$ cat config.mk
export PLATFORM = ihp-sg13g2
export DESIGN_NAME = sqrt_iter_engine
export DESIGN_NICKNAME = d
export VERILOG_FILES = /design/src/rtl/sqrt_pkg.sv /design/src/rtl/sqrt_step.sv /design/src/rtl/sqrt_iter_engine.sv
export SDC_FILE = /design/constraint.sdc
export NUM_CORES = 1
export LEC_CHECK = 0
export ABC_CLOCK_PERIOD_IN_PS = 2490
export BUFFER_PORTS_ARGS = -buffer_cell sg13g2_buf_2
export CORE_UTILIZATION = 44
export DETAILED_ROUTE_END_ITERATION = 6
export GPL_TIMING_DRIVEN = 1
export PLACE_DENSITY = 0.62
export SYNTH_ARGS = -nofsm -noshare
export SYNTH_HDL_FRONTEND = slang
export SYNTH_SLANG_ARGS = --single-unit
$ cat constraint.sdc
create_clock -name clk -period 2.49 [get_ports clk]
set_input_delay 0.249 -clock clk [delete_from_list [all_inputs] [get_ports clk]]
set_output_delay 0.249 -clock clk [all_outputs]
set_load 0.05 [all_outputs]
$ cat src/rtl/sqrt_pkg.sv
// Shared types and sizing helpers for the iterative square-root engine.
// Imported by the engine top and its restoring-step datapath.
package sqrt_pkg;

  typedef enum logic [1:0] {
    IDLE,
    CALC,
    DONE
  } state_t;

  function automatic int root_width(input int w);
    return (w + 1) / 2;
  endfunction

  // A one-bit root still needs a one-bit counter.
  function automatic int cnt_width(input int rw);
    return (rw > 1) ? $clog2(rw) : 1;
  endfunction

endpackage

$ cat src/rtl/sqrt_step.sv
// One bit-pair restoring square-root iteration, purely combinational.
// Shared by the iterative engine and any future unrolled variant.
module sqrt_step #(
  parameter int ROOT_W = 7
) (
  input  logic [ROOT_W+1:0] rem,
  input  logic [ROOT_W-1:0] root,
  input  logic [1:0]        pair,
  output logic [ROOT_W+1:0] rem_next,
  output logic              root_bit
);

  logic [ROOT_W+3:0] cand;
  logic [ROOT_W+3:0] sub;
  logic [ROOT_W+1:0] diff;

  assign cand = {rem, pair};
  assign sub  = {2'b00, root, 2'b01};

  // A successful trial always leaves a remainder that fits the register.
  assign diff     = cand[ROOT_W+1:0] - sub[ROOT_W+1:0];
  assign root_bit = (cand >= sub);
  assign rem_next = root_bit ? diff : cand[ROOT_W+1:0];

endmodule

$ cat src/rtl/sqrt_iter_engine.sv
// Handshaked floor/rounded integer square root, one root bit per cycle.
// Result registers hold their values until the next result is loaded.
module sqrt_iter_engine
  import sqrt_pkg::*;
#(
  parameter int WIDTH  = 14,
  parameter int ROOT_W = root_width(WIDTH)
) (
  input  logic              clk,
  input  logic              rst,
  input  logic              in_valid,
  output logic              in_ready,
  input  logic [WIDTH-1:0]  in_data,
  input  logic              in_round,
  output logic              out_valid,
  input  logic              out_ready,
  output logic [ROOT_W-1:0] out_root,
  output logic [ROOT_W:0]   out_rem,
  output logic              out_sat
);

  localparam int XW = 2 * ROOT_W;
  localparam int CW = cnt_width(ROOT_W);

  state_t            state;
  logic [XW-1:0]     x;
  logic              rnd;
  logic [ROOT_W+1:0] rem;
  logic [ROOT_W-1:0] root;
  logic [CW-1:0]     cnt;

  logic [ROOT_W+1:0] rem_nxt;
  logic              bit_nxt;
  logic [ROOT_W-1:0] root_nxt;
  logic [ROOT_W-1:0] fin_root;
  logic              fin_sat;
  logic              up;

  sqrt_step #(
    .ROOT_W(ROOT_W)
  ) u_step (
    .rem     (rem),
    .root    (root),
    .pair    (x[XW-1 -: 2]),
    .rem_next(rem_nxt),
    .root_bit(bit_nxt)
  );

  assign root_nxt = (root << 1) | ROOT_W'(bit_nxt);

  // x > r*r + r exactly when sqrt(x) >= r + 0.5.
  assign up = rnd && (rem_nxt > {2'b00, root_nxt});

  always_comb begin
    fin_root = root_nxt;
    fin_sat  = 1'b0;
    if (up) begin
      if (&root_nxt) begin
        fin_sat = 1'b1;
      end else begin
        fin_root = root_nxt + ROOT_W'(1);
      end
    end
  end

  always_ff @(posedge clk) begin
    if (rst) begin
      state     <= IDLE;
      in_ready  <= 1'b1;
      out_valid <= 1'b0;
      out_root  <= '0;
      out_rem   <= '0;
      out_sat   <= 1'b0;
      cnt       <= '0;
      x         <= '0;
      rnd       <= 1'b0;
      rem       <= '0;
      root      <= '0;
    end else begin
      unique case (state)
        IDLE: begin
          if (in_valid) begin
            x        <= XW'(in_data);
            rnd      <= in_round;
            rem      <= '0;
            root     <= '0;
            cnt      <= CW'(ROOT_W - 1);
            in_ready <= 1'b0;
            state    <= CALC;
          end
        end
        CALC: begin
          x    <= x << 2;
          rem  <= rem_nxt;
          root <= root_nxt;
          if (cnt == '0) begin
            state     <= DONE;
            out_valid <= 1'b1;
            out_root  <= fin_root;
            out_rem   <= rem_nxt[ROOT_W:0];
            out_sat   <= fin_sat;
          end else begin
            cnt <= cnt - CW'(1);
          end
        end
        DONE: begin
          if (out_ready) begin
            out_valid <= 1'b0;
            in_ready  <= 1'b1;
            state     <= IDLE;
          end
        end
        default: state <= IDLE;
      endcase
    end
  end

endmodule

**Word level (Yosys, flattened, before mapping)**

Cells that the tools add are included.

- Flip-flop bits (word level): 54
- Bits of input ports: 19

- Muxes and demuxes: 24
- Reduce and logical (&&, ||, !) cells: 14
- Add/subtract/negate cells: 3
- Equal/unequal tests: 6
- Bitwise gates (word level): 1
- Magnitude comparators: 2

Operators by type and width:

| operator | number |
|---|---|
| $pmux 14 s2 | 1 |
| $mux 7 | 3 |
| $mux 9 | 2 |
| $pmux 9 s2 | 1 |
| $mux 14 | 1 |
| $pmux 7 s2 | 1 |
| $reduce_and 3->1 | 4 |
| $ge 11x9->1 | 1 |
| $gt 9x7->1 | 1 |
| $sub 9x9->9 | 1 |
| $ne 2x2->1 const B | 4 |
| $add 7x1->7 const B | 1 |
| $or 7x1->7 | 1 |
| $reduce_and 7->1 | 1 |
| $mux 1 | 6 |
| $mux 2 | 3 |
| $mux 3 | 2 |
| $pmux 2 s3 | 1 |
| $pmux 3 s2 | 1 |
| $reduce_and 2->1 | 3 |
| $reduce_bool 2->1 | 3 |
| $pmux 1 s2 | 2 |
| $logic_not 3->1 | 1 |
| $sub 3x1->3 const B | 1 |
| 4 further kinds | 4 |

**Longest topological paths before layout**

Gate-level depths: netlist of run 1.

- Word-level depth: 5
- Gate-level depth with buffers: 15
- Depth with buffers taken out: 11

**Cells and area by module**

A second synthesis of run 1 with hierarchy kept.

- Cell total of the unflattened synthesis: 398
- Area total of the unflattened synthesis: 5894.2 um2

Modules (own cells, without submodules):

| module | cells each | seq. area each (um2) | area an instance (um2) | instances |
|---|---|---|---|---|
| sqrt_iter_engine | 318 | 2645.4 | 5094.1 | 1 |
| sqrt_step | 80 | 0.0 | 800.2 | 1 |

**Worst setup path before layout of run 1**

OpenSTA, ideal clock, no wires.

- Path type: register -> register
- From: register root[0]
- To: register out_root[1]
- Data arrival time: 1.973 ns
- Path buffers: 3
- Data required time: 2.352 ns
- Stages on the path, launching flop included: 15
- Slack: 0.378 ns
- Library setup time: 0.138 ns
- Cell sequence: dfrbpq_1 -> buf_16 -> nor2b_1 -> a221oi_1 -> nand4_1 -> a221oi_1 -> or3_2 -> buf_4 -> and4_2 -> o21ai_1 -> a221oi_1 -> or3_2 -> buf_8 -> nand3_1 -> a221oi_1

- Longest elaborated chain between the ends: 5
- Elaborated cells on any way between the ends: 10

RTL lines:

| item | line | RTL |
|---|---|---|
| start: declaration | sqrt_iter_engine.sv:29 | `logic [ROOT_W-1:0] root;` |
| start signal: assignment | sqrt_iter_engine.sv:95 | `root <= root_nxt;` |
| $ge 11x9->1 or $sub 9x9->9 (tied branches) | sqrt_step.sv:22, sqrt_step.sv:21 |  |
| $or 7x1->7 or $mux 9 (tied branches) | sqrt_iter_engine.sv:49, sqrt_step.sv:23 |  |
| $add 7x1->7 (tied with other cells) | sqrt_iter_engine.sv:61 | `fin_root = root_nxt + ROOT_W'(1);` |
| $mux 7 or $logic_and 1x1->1 (tied branches) | sqrt_iter_engine.sv:58, sqrt_iter_engine.sv:52 |  |
| $mux 7 * | sqrt_iter_engine.sv:57 | `if (up) begin` |
| end signal: assignment | sqrt_iter_engine.sv:99 | `out_root <= fin_root;` |
| end: declaration | sqrt_iter_engine.sv:17 | `output logic [ROOT_W-1:0] out_root,` |

Mark *: on every way between the ends. The rest lies on a longest branch, timed or not.
A chain may end at the register's enable or synchronous reset.

**Worst setup path in the final report of run 1**

- From: register rem[6]
- To: register out_root[3]

- Longest elaborated chain between the ends: 5
- Elaborated cells on any way between the ends: 10

RTL lines:

| item | line | RTL |
|---|---|---|
| start: declaration | sqrt_iter_engine.sv:28 | `logic [ROOT_W+1:0] rem;` |
| start signal: assignment | sqrt_iter_engine.sv:94 | `rem <= rem_nxt;` |
| $ge 11x9->1 or $sub 9x9->9 (tied branches) | sqrt_step.sv:22, sqrt_step.sv:21 |  |
| $or 7x1->7 or $mux 9 (tied branches) | sqrt_iter_engine.sv:49, sqrt_step.sv:23 |  |
| $add 7x1->7 (tied with other cells) | sqrt_iter_engine.sv:61 |  |
| $mux 7 or $logic_and 1x1->1 (tied branches) | sqrt_iter_engine.sv:58, sqrt_iter_engine.sv:52 |  |
| $mux 7 * | sqrt_iter_engine.sv:57 |  |

Marks and branches as above.

==> results of run 1 <==
## per-stage QoR
stage | cells | total power, W | setup WS [ns]
3_3_place_gp | 587 | 0.00213 | 0.127
3_5_place_dp | 587 | 0.00214 | 0.129
4_1_cts | 598 | 0.00247 | 0.101
5_1_grt | 605 | 0.00263 | -0.00737
6_report | 605 | 0.00248 | 0.178
2_1_floorplan | 548 | 0.00204 | 0.378
## power breakdown
group,switching (W),internal [W]
clock network,0.000190,0.000136
registers,0.0000441,0.00127
logic,0.000522,0.000321
total,0.000757,0.00172
## how the worst min path moves through the flow
stage	startpoint	to	cells past startpoint
after global placement	out_sat	out_sat	2
final	rst	out_rem[2]	2
after CTS	rst	out_rem[2]	2
after global routing	rst	out_rem[2]	2
after floorplan	x[0]	x[0]	2
after detailed placement	out_sat	out_sat	2
## registers in the layout, summed over array words and instances, names as in the netlist, 2 cells and up
| name | cells |
|---|---|
| cnt | 3 |
| out_rem | 8 |
| root | 7 |
| x | 14 |
| out_root | 7 |
| rem | 9 |
| state | 2 |
## Yosys cell counts (11+ instances only)
| cell | instances | area share (%) |
|---|---|---|
| and2_1 | 17 | 2.2 |
| nand2_1 | 30 | 3.1 |
| buf_1 | 20 | 2.1 |
| a22oi_1 | 23 | 3.5 |
| nor2_1 | 87 | 9.0 |
| nand2b_1 | 18 | 2.3 |
| xnor2_1 | 11 | 2.3 |
| o21ai_1 | 35 | 4.5 |
| nor3_1 | 21 | 2.7 |
| dfrbpq_1 | 54 | 38 |
| a21oi_1 | 55 | 7.1 |
| buf_8 | 14 | 4.7 |
| nor4_1 | 12 | 1.9 |
## area by class of cell
cell class	count	share of cell area, %
Multi-Input combinational cell	383	47.9
Sequential cell	54	34.6
Timing Repair Buffer	91	9.62
Tie cell	54	5.12
Clock buffer	9	1.71
Inverter	12	0.971
Clock inverter	2	0.142
## cells by family (layout without fill, tap and decap cells)
kind of cell / Yosys count / count (layout) / synth area share, %
muxes: 3 / 3 / 0.772
other: 1 / 54 / 0.103
xor gates and xnor gates: 15 / 15 / 3.09
AOI/OAI and AO/OA: 128 / 128 / 18.1
and+or+nand+nor: 237 / 237 / 29.9
buffers and inverters: 57 / 114 / 10.4
DFF: 54 / 54 / 37.5
## routing by layer
layer | vias up | part of all wire [%] | track usage (%)
Metal5 | - | 0 | 0
Metal4 | 0 | 3.4 | 0
Metal1 | 1933 | - | -
Metal2 | 1647 | 52 | 18.0
Metal3 | 89 | 45 | 11.7
## repair_timing
action                     4_1_cts  5_1_grt
setup buffers                    0        7
gates resized for setup          0        3
setup endpoints to repair        0        8
==> metrics.md, run 1 <==
| Metric | Value |
|---|---|
| Status | `finished clean` |
| Stages on worst setup path | `13` |
| Tap Cells | `0` |
| Worst setup startpoint | `rem[6]` |
| Top_reg_cell synth | `dfrbpq_1` |
| Nets@finish | `624` |
| CTS Sinks | `54` |
| Area grow syn2layout | `8.68%` |
| Antenna-violating nets left | `0` |
| Fin. Hold Viols | `0` |
| Final setup vio count | `0` |
| Worst rel slew slack | `86.6%` |
| Final worst path period need | `2.31 ns` |
| Worst r2r path cells | `13` |
| Clk root buf | `buf_4` |
| # rows | `33` |
| DRC | `0` |
| Critical Path AT | `2.44 ns` |
| Vias in the first global route | `3704` |
| Critical path peak fanout | `8` |
| Worst hold slack | `0.154 ns` |
| WP data required | `2.61 ns` |
| Final GP Congestion | `0.506` |
| CP most frequent cell | `a221oi_1` |
| Slowest cell on crit path | `a221oi_1` |
| Crit path capture | `out_root[3]` |
| Cell chain of the critical path | `xor2_1 > a21oi_1 > a221oi_1 > buf_1 > or3_1 > and4_1 > xnor2_1 > or4_1 > a221oi_1 > buf_2 > nand2b_1 > nor3_1 > mux2_1` |
| Tightest Pin Transition | `0.337 ns` |
| H-tree depth | `3` |
| Clock-pin slew on the worst setup and hold paths | `0.05 ns` |
| Count of cell types in the netlist | `42` |
| Worst reg-to-reg setup slack | `0.18 ns` |
| PwrDens | `324 nW/um2` |
| Pre-antenna DRT Iters | `4` |
| Fraction of layout cells with a size suffix above 1 | `11.6%` |
| Die height | `162 um` |
| Largest net degree at the start of global routing | `9` |
| CP delay by family, top | `simple AND/OR/NAND/NOR gates` |
| CORE AREA | `15700 um2` |
| Commonest non-fill, non-tap cell in the layout | `nor2_1` |
| Starting density of the core | `44.8%` |
| Via count | `3669` |
| Worst skew pair latency | `0.24 ns` |
| Metal2 Wirelength | `7150 um` |
| Hold Path Class | `in2reg` |
| Placement Cell Area | `7450 um2` |
| Sequential area share after synthesis | `37.5%` |
| Filler cells | `981` |
| Final Slew Violations | `0` |
| Reg2reg end | `out_root[3]` |
| I/O pin count | `37` |
| Num CTS Buffers | `9` |
| Yosys warning total | `1` |
| Antenna violations before repair | `0` |
| Crit end category | `register` |
| Metal4 Wirelength | `464 um` |
| Critical Path Source Type | `register` |
| Largest vdd supply drop | `0.00350 V` |
| Final core area utilization | `48.6%` |
| Gr ovfl total | `0` |
| Antenna cells | `0` |
| RR Startpoint | `rem[6]` |
| Total GRT Usage | `7.25%` |
| Synthesized instance count | `495` |
| Max-fanout violation count | `0` |
| Max Cap Viol | `0` |
| Commonest non-fill, non-tap cells in the layout | `nor2_1 (85), a21oi_1 (55), tiehi (54), dfrbpq_1 (53), buf_1 (52)` |
| Final wirelength | `13800 um` |
| Multi-input logic area | `3670 um2` |
| DR WL/cell | `22.8 um` |
| Global-route wire length before repair | `22500 um` |
| Drt initial violations | `228` |
| Metal3 wire len | `6170 um` |
| Total die area | `26100 um2` |
| CP Buf/Inv Count | `2` |
| DP Wirelength | `10800 um` |
| Period utilization | `92.9%` |
| Max Fclk | `0.432 GHz` |
| P_leak | `527 nW` |
| Final setup TNS | `0 ns` |
| Die W | `162 um` |
| FF/Latch Area | `2650 um2` |
| Final Skew | `0.00509 ns` |
| Max Root-Sink Buffers | `2` |
| Final cell area excluding filler cells | `7660 um2` |
| Post-synthesis register bit count | `54` |
| Delay of the slowest critical-path stage | `0.29 ns` |
| Mapped Area | `7050 um2` |
| Critical path type | `reg2reg` |
| Average size of a mapped cell | `14.2 um2` |
| DR vias/cell | `6.06` |
| Hold buffers post-CTS | `0` |
| I/O Buffers | `36` |
| CTS tree | `built` |
Note: power is estimated with default switching activity, not from simulation.
==> inputs of run 2 (changes only) <==
Settings changed: CAP_MARGIN set to 40, SETUP_SLACK_MARGIN set to 0.3.
==> metrics.md, run 2 (synthesis results as in run 1) <==
| Metric | Value |
|---|---|
| Commonest non-fill, non-tap cells in the layout | `nor2_1 (86), buf_1 (77), a21oi_1 (55), tiehi (54), buf_2 (42)` |
| PwrDens | `323 nW/um2 (-0.37%)` |
| Delay of the slowest critical-path stage | `0.24 ns (-0.05 ns)` |
| Fin. Hold Viols | `0 (unchanged)` |
| Metal3 wire len | `6260 um (+1.5%)` |
| Vias in the first global route | `3765 (+1.6%)` |
| FF/Latch Area | `2670 um2 (+0.82%)` |
| Global-route wire length before repair | `22800 um (+1.4%)` |
| Slowest cell on crit path | `a221oi_1` |
| Status | `finished clean` |
| Max Root-Sink Buffers | `2 (unchanged)` |
| Final wirelength | `14100 um (+2.5%)` |
| Placement Cell Area | `7450 um2 (unchanged)` |
| P_leak | `514 nW (-2.6%)` |
| Via count | `3764 (+2.6%)` |
| Seq pwr share | `50.9% (-1.9 points)` |
| Crit end category | `register` |
| Largest register by flop count | `x` |
| Setup WS pre-CTS | `0.129 ns (unchanged)` |
| Final setup vio count | `0 (unchanged)` |
| CP delay by family, top | `compound AO/OA/AOI/OAI gates` |
| Max Fclk | `0.453 GHz (+4.7%)` |
| Die W | `162 um (unchanged)` |
| Num CTS Buffers | `9 (unchanged)` |
| Metal2 Wirelength | `7400 um (+3.6%)` |
| Multi-input logic area | `3730 um2 (+1.7%)` |
| Antenna cells | `0 (unchanged)` |
| DR WL/cell | `22.3 um (-2.2%)` |
| WP data required | `2.61 ns (about the same)` |
| Critical Path AT | `2.33 ns (-0.11 ns)` |
| Largest net degree at the start of global routing | `9 (unchanged)` |
| Final Skew | `0.00506 ns (-0.0000315 ns)` |
| Nets@finish | `653 (+4.6%)` |
| Final worst path period need | `2.21 ns (-0.104 ns)` |
| Worst skew pair latency | `0.23 ns (about the same)` |
| Total die area | `26100 um2 (unchanged)` |
| Critical Path Source Type | `register` |
| Starting density of the core | `44.8% (unchanged)` |
| CTS Sinks | `54 (unchanged)` |
| Tap Cells | `0 (unchanged)` |
| Total GRT Usage | `7.35% (+0.099 points)` |
| I/O Buffers | `36 (unchanged)` |
| Hold buffers post-CTS | `0 (unchanged)` |
| Area grow syn2layout | `13.2%` |
| Fraction of layout cells with a size suffix above 1 | `15.0% (+3.4 points)` |
| Sw Ratio | `30.7% (+0.18 points)` |
| Filler cells | `954 (-2.8%)` |
| Cell chain of the critical path | `buf_8 > nor2b_2 > a221oi_1 > nand4_1 > a221oi_1 > o21ai_1 > a221oi_1 > o21ai_1 > a221oi_1 > or3_2 > buf_2 > and4_1 > nor3_2` |
| DP Wirelength | `10800 um (unchanged)` |
| Metal4 Wirelength | `466 um (+0.43%)` |
| Largest vdd supply drop | `0.00380 V (+8.8%)` |
| Antenna violations before repair | `0 (unchanged)` |
| CP most frequent cell | `a221oi_1` |
| Max-fanout violation count | `0 (unchanged)` |
| CP Buf/Inv Count | `2 (unchanged)` |
| Critical path peak fanout | `7 (-1)` |
| Worst rel slew slack | `86.8% (+0.25 points)` |
| CTS tree | `built` |
| DRC | `0 (unchanged)` |
| Clock network fraction of design power | `12.7% (-0.5 points)` |
| Antenna-violating nets left | `0 (unchanged)` |
| Combinational Power Share | `36.3% (+2.3 points)` |
| Max Cap Viol | `0 (unchanged)` |
| CORE AREA | `15700 um2 (unchanged)` |
| Cells after DPL | `587 (unchanged)` |
| Final Slew Violations | `0 (unchanged)` |
| Critical path type | `reg2reg` |
| Gr ovfl total | `0 (unchanged)` |
| Drt initial violations | `186 (-18%)` |
| Pre-antenna DRT Iters | `4 (unchanged)` |
| Final setup TNS | `0 ns (unchanged)` |
| Tightest Pin Transition | `0.331 ns (-0.00633 ns)` |
| Final core area utilization | `50.6% (+2.0 points)` |
| Fin worst setup slack | `0.282 ns (+0.104 ns)` |
| Non-Filler Instances | `634 (+4.8%)` |
| Period utilization | `88.7% (-4.2 points)` |
| I/O pin count | `37 (unchanged)` |
| Clk root buf | `buf_4` |
| Hold Path Class | `in2reg` |
| Die height | `162 um (unchanged)` |
| Largest regs | `x (14), rem (9), out_rem (8)` |
| # rows | `33 (unchanged)` |
| Unrepaired setup endpoints after global routing | `true` |
| Net Sw Power | `0.000789 W (+4.3%)` |
| Max FFs per register | `14 (unchanged)` |
| H-tree depth | `3 (unchanged)` |
| DR vias/cell | `5.94 (-2.1%)` |
| Clock-pin slew on the worst setup and hold paths | `0.05 ns (about the same)` |
| Power Internal | `0.00178 W (+3.5%)` |
| Final GP Congestion | `0.506 (unchanged)` |
| Final cell area excluding filler cells | `7970 um2 (+4.1%)` |
| Commonest non-fill, non-tap cell in the layout | `nor2_1` |
-- run 2: changes by cell type in the layout (fill, tap and decap cells not counted), sizes merged --
cell	change
buf	+29
-- run 2: routing by layer --
metal / track usage (%) / part of all wire, % / vias up
Metal1: - / - / 1998
Metal2: 18.3 / 52 / 1690
Metal3: 11.8 / 44 / 76
Metal4: 0 / 3.3 / 0
Metal5: 0 / 0 / -
-- run 2: final timing paths --
| check | startpoint | endpoint | slack (ns) | cells after the start |
|---|---|---|---|---|
| worst max-delay path | rem[1] | out_root[2] | 0.28 | 13 |
| worst min-delay path | rst | out_rem[2] | 0.15 | 2 |
| worst max register to register | rem[1] | out_root[2] | 0.28 | 13 |
| worst min register to register | out_sat | out_sat | 0.31 | 2 |
-- run 2: area by class of cell --
cell class	count	share of cell area (%)
Tie cell	54	4.91
Timing Repair Buffer	120	12.1
Sequential cell	54	33.5
Clock inverter	2	0.137
Clock buffer	9	1.64
Multi-Input combinational cell	383	46.8
Inverter	12	0.978
-- run 2: worst reg2reg max path, stage delays in order (launching register included) --
cell	delay (ns)
dfrbpq_2	0.23
buf_8	0.09
nor2b_2	0.05
a221oi_1	0.16
nand4_1	0.20
a221oi_1	0.24
o21ai_1	0.17
a221oi_1	0.17
o21ai_1	0.12
a221oi_1	0.19
or3_2	0.18
buf_2	0.10
and4_1	0.15
nor3_2	0.04
-- run 2: timing repair --
| item | 4_1_cts | 5_1_grt |
|---|---|---|
| gates resized for setup | 13 | 16 |
| setup buffers | 17 | 19 |
| setup endpoints to repair | 8 | 8 |
| pin swaps | 14 | 17 |
-- run 2: power groups by stage --
stage,logic [W],clock network [W],registers [W]
2_1_floorplan,0.000686,0,0.00135
3_5_place_dp,0.000810,0,0.00133
3_3_place_gp,0.000807,0,0.00133
4_1_cts,0.000860,0.000343,0.00131
6_report,0.000935,0.000328,0.00131
5_1_grt,0.00103,0.000372,0.00132
-- run 2: metrics by stage --
step | power [W] | hold WS [ns]
2_1_floorplan | 0.00204 | 0.282
3_3_place_gp | 0.00213 | 0.285
3_5_place_dp | 0.00214 | 0.294
4_1_cts | 0.00251 | 0.143
5_1_grt | 0.00272 | 0.142
6_report | 0.00257 | 0.154
==> inputs of run 3 (changes only) <==
Settings changed: MAX_ROUTING_LAYER set to Metal4, SETUP_SLACK_MARGIN 0.3 to 0.2.
==> metrics.md, run 3 (synthesis results as in run 1) <==
| Metric | Value |
|---|---|
| Commonest non-fill, non-tap cells in the layout | `nor2_1 (86), buf_1 (78), a21oi_1 (55), tiehi (54), buf_2 (45)` |
| Period utilization | `89.6% (+0.88 points)` |
| Setup WS pre-CTS | `0.129 ns (unchanged)` |
| Pre-antenna DRT Iters | `4 (unchanged)` |
| Fin worst setup slack | `0.260 ns (-0.0218 ns)` |
| Crit end category | `register` |
| CORE AREA | `15700 um2 (unchanged)` |
| Max Fclk | `0.448 GHz (-0.98%)` |
| Critical path peak fanout | `8 (+1)` |
| Final GP Congestion | `0.629 (+24%)` |
| Final worst path period need | `2.23 ns (+0.0218 ns)` |
| CTS Sinks | `54 (unchanged)` |
| Clock-pin slew on the worst setup and hold paths | `0.05 ns (about the same)` |
| Antenna-violating nets left | `0 (unchanged)` |
| Max FFs per register | `14 (unchanged)` |
| Final core area utilization | `50.8% (+0.13 points)` |
| Metal2 Use GR | `18.2% (-0.10 points)` |
| Clk root buf | `buf_4` |
| Worst r2r path cells | `14 (+1)` |
| Final setup TNS | `0 ns (unchanged)` |
| # rows | `33 (unchanged)` |
| Nets@finish | `656 (+0.46%)` |
| Delay of the slowest critical-path stage | `0.23 ns (about the same)` |
| Final setup vio count | `0 (unchanged)` |
| Status | `finished clean` |
| Drt initial violations | `186 (unchanged)` |
| Fraction of layout cells with a size suffix above 1 | `15.2% (+0.24 points)` |
| Final Slew Violations | `0 (unchanged)` |
| Final Skew | `0.00522 ns (+0.000163 ns)` |
| Final cell area excluding filler cells | `7990 um2 (+0.25%)` |
| Hold Path Class | `in2reg` |
| Via count | `3854 (+2.4%)` |
| Largest register by flop count | `x` |
| Num CTS Buffers | `9 (unchanged)` |
| CP most frequent cell | `a221oi_1` |
| Cell chain of the critical path | `nand2b_1 > a221oi_1 > a221oi_1 > buf_2 > buf_1 > nor4_2 > o21ai_1 > a221oi_1 > o21ai_1 > a221oi_1 > or3_2 > buf_2 > and4_1 > nor3_2` |
| Largest regs | `x (14), rem (9), out_rem (8)` |
| Unrepaired setup endpoints after global routing | `true` |
| H-tree depth | `3 (unchanged)` |
| Antenna violations before repair | `0 (unchanged)` |
| DRC | `0 (unchanged)` |
| Max Root-Sink Buffers | `2 (unchanged)` |
| Worst hold slack | `0.152 ns (-0.00127 ns)` |
| Global routing's busiest layer | `Metal2` |
| DR WL/cell | `22.3 um (about the same)` |
| GR Layer Usage Metal3 | `11.8% (-0.067 points)` |
| Final wirelength | `14200 um (+0.42%)` |
| CTS tree | `built` |
| Metal4 Use GR | `0% (unchanged)` |
| I/O pin count | `37 (unchanged)` |
| Hold buffers post-CTS | `0 (unchanged)` |
| Die height | `162 um (unchanged)` |
| Tap Cells | `0 (unchanged)` |
| Slowest cell on crit path | `dfrbpq_2` |
| Stages on worst setup path | `14 (+1)` |
| WP data required | `2.62 ns (about the same)` |
| Tightest Pin Transition | `0.337 ns (+0.00674 ns)` |
| Largest vdd supply drop | `0.00402 V (+5.8%)` |
| Total die area | `26100 um2 (unchanged)` |
| I/O Buffers | `36 (unchanged)` |
| Area grow syn2layout | `13.4%` |
| Largest net degree at the start of global routing | `9 (unchanged)` |
| Vias in the first global route | `3758 (-0.19%)` |
| Die W | `162 um (unchanged)` |
| CP delay by family, top | `compound AO/OA/AOI/OAI gates` |
| Worst rel slew slack | `86.5% (-0.27 points)` |
| Critical Path AT | `2.36 ns (+0.03 ns)` |
| Global-route wire length before repair | `22700 um (-0.60%)` |
| Worst skew pair latency | `0.24 ns (about the same)` |
| P_leak | `513 nW (about the same)` |
| Worst hold path cell count | `2 (unchanged)` |
| Antenna cells | `0 (unchanged)` |
| Max Cap Viol | `0 (unchanged)` |
| CP Buf/Inv Count | `3 (+1)` |
| Critical Path Source Type | `register` |
| Total GRT Usage | `10.1% (+2.8 points)` |
| Commonest non-fill, non-tap cell in the layout | `nor2_1` |
| Gr ovfl total | `0 (unchanged)` |
| Placement Cell Area | `7450 um2 (unchanged)` |
| Max-fanout violation count | `0 (unchanged)` |
| DP Wirelength | `10800 um (unchanged)` |
| DR vias/cell | `6.05 (+1.9%)` |
| Starting density of the core | `44.8% (unchanged)` |
| Critical path type | `reg2reg` |
| Worst reg-to-reg setup slack | `0.26 ns (-0.02 ns)` |
| Fin. Hold Viols | `0 (unchanged)` |
| PwrDens | `324 nW/um2 (+0.52%)` |
-- run 3: cell types whose count changed in the layout (fill, tap and decap cells not counted), sizes merged --
cell,previous run,this run
buf,129,132
-- run 3: where the power goes --
part	internal (W)	total, W	switching [W]
Combinational	0.000391	0.000953	0.000563
Sequential	0.00127	0.00131	0.0000431
Clock	0.000136	0.000328	0.000191
-- run 3: layout make-up --
class,count,area [um2]
timing repair buffer,123,974
multi-input combinational,383,3740
tie,54,392
clock buffer,9,131
fill,948,7750
inverter,12,78.0
sequential,54,2670
clock inverter,2,10.9
-- run 3: per-stage QoR --
stage	power, W	instances
after detailed placement	0.00214	587
after global routing	0.00274	637
after floorplan	0.00204	548
after global placement	0.00213	587
after CTS	0.00250	604
final	0.00259	637
-- run 3: layer usage --
metal / up-vias / routed length [um]
Metal4: 0 / 651
Metal3: 125 / 6280
Metal1: 2000 / -
Metal5: - / 0
Metal2: 1729 / 7260
-- run 3: what timing repair did --
action / in CTS / in global routing
setup buffers: 6 / 33
gates resized for setup: 5 / 25
pin swaps: 6 / 23
endpoints found under the setup margin: 8 / 8
-- run 3: worst paths after layout --
kind	from	to
max	rem[3]	out_root[2]
min	rst	out_rem[2]
max reg2reg	rem[3]	out_root[2]
min reg2reg	out_sat	out_sat
-- run 3: worst register-to-register path, stage by stage (launching register included) --
cell      delay (ns)
dfrbpq_2        0.23
nand2b_1        0.10
a221oi_1        0.20
a221oi_1        0.13
buf_2           0.12
buf_1           0.08
nor4_2          0.15
o21ai_1         0.17
a221oi_1        0.17
o21ai_1         0.12
a221oi_1        0.18
or3_2           0.18
buf_2           0.10
and4_1          0.15
nor3_2          0.04
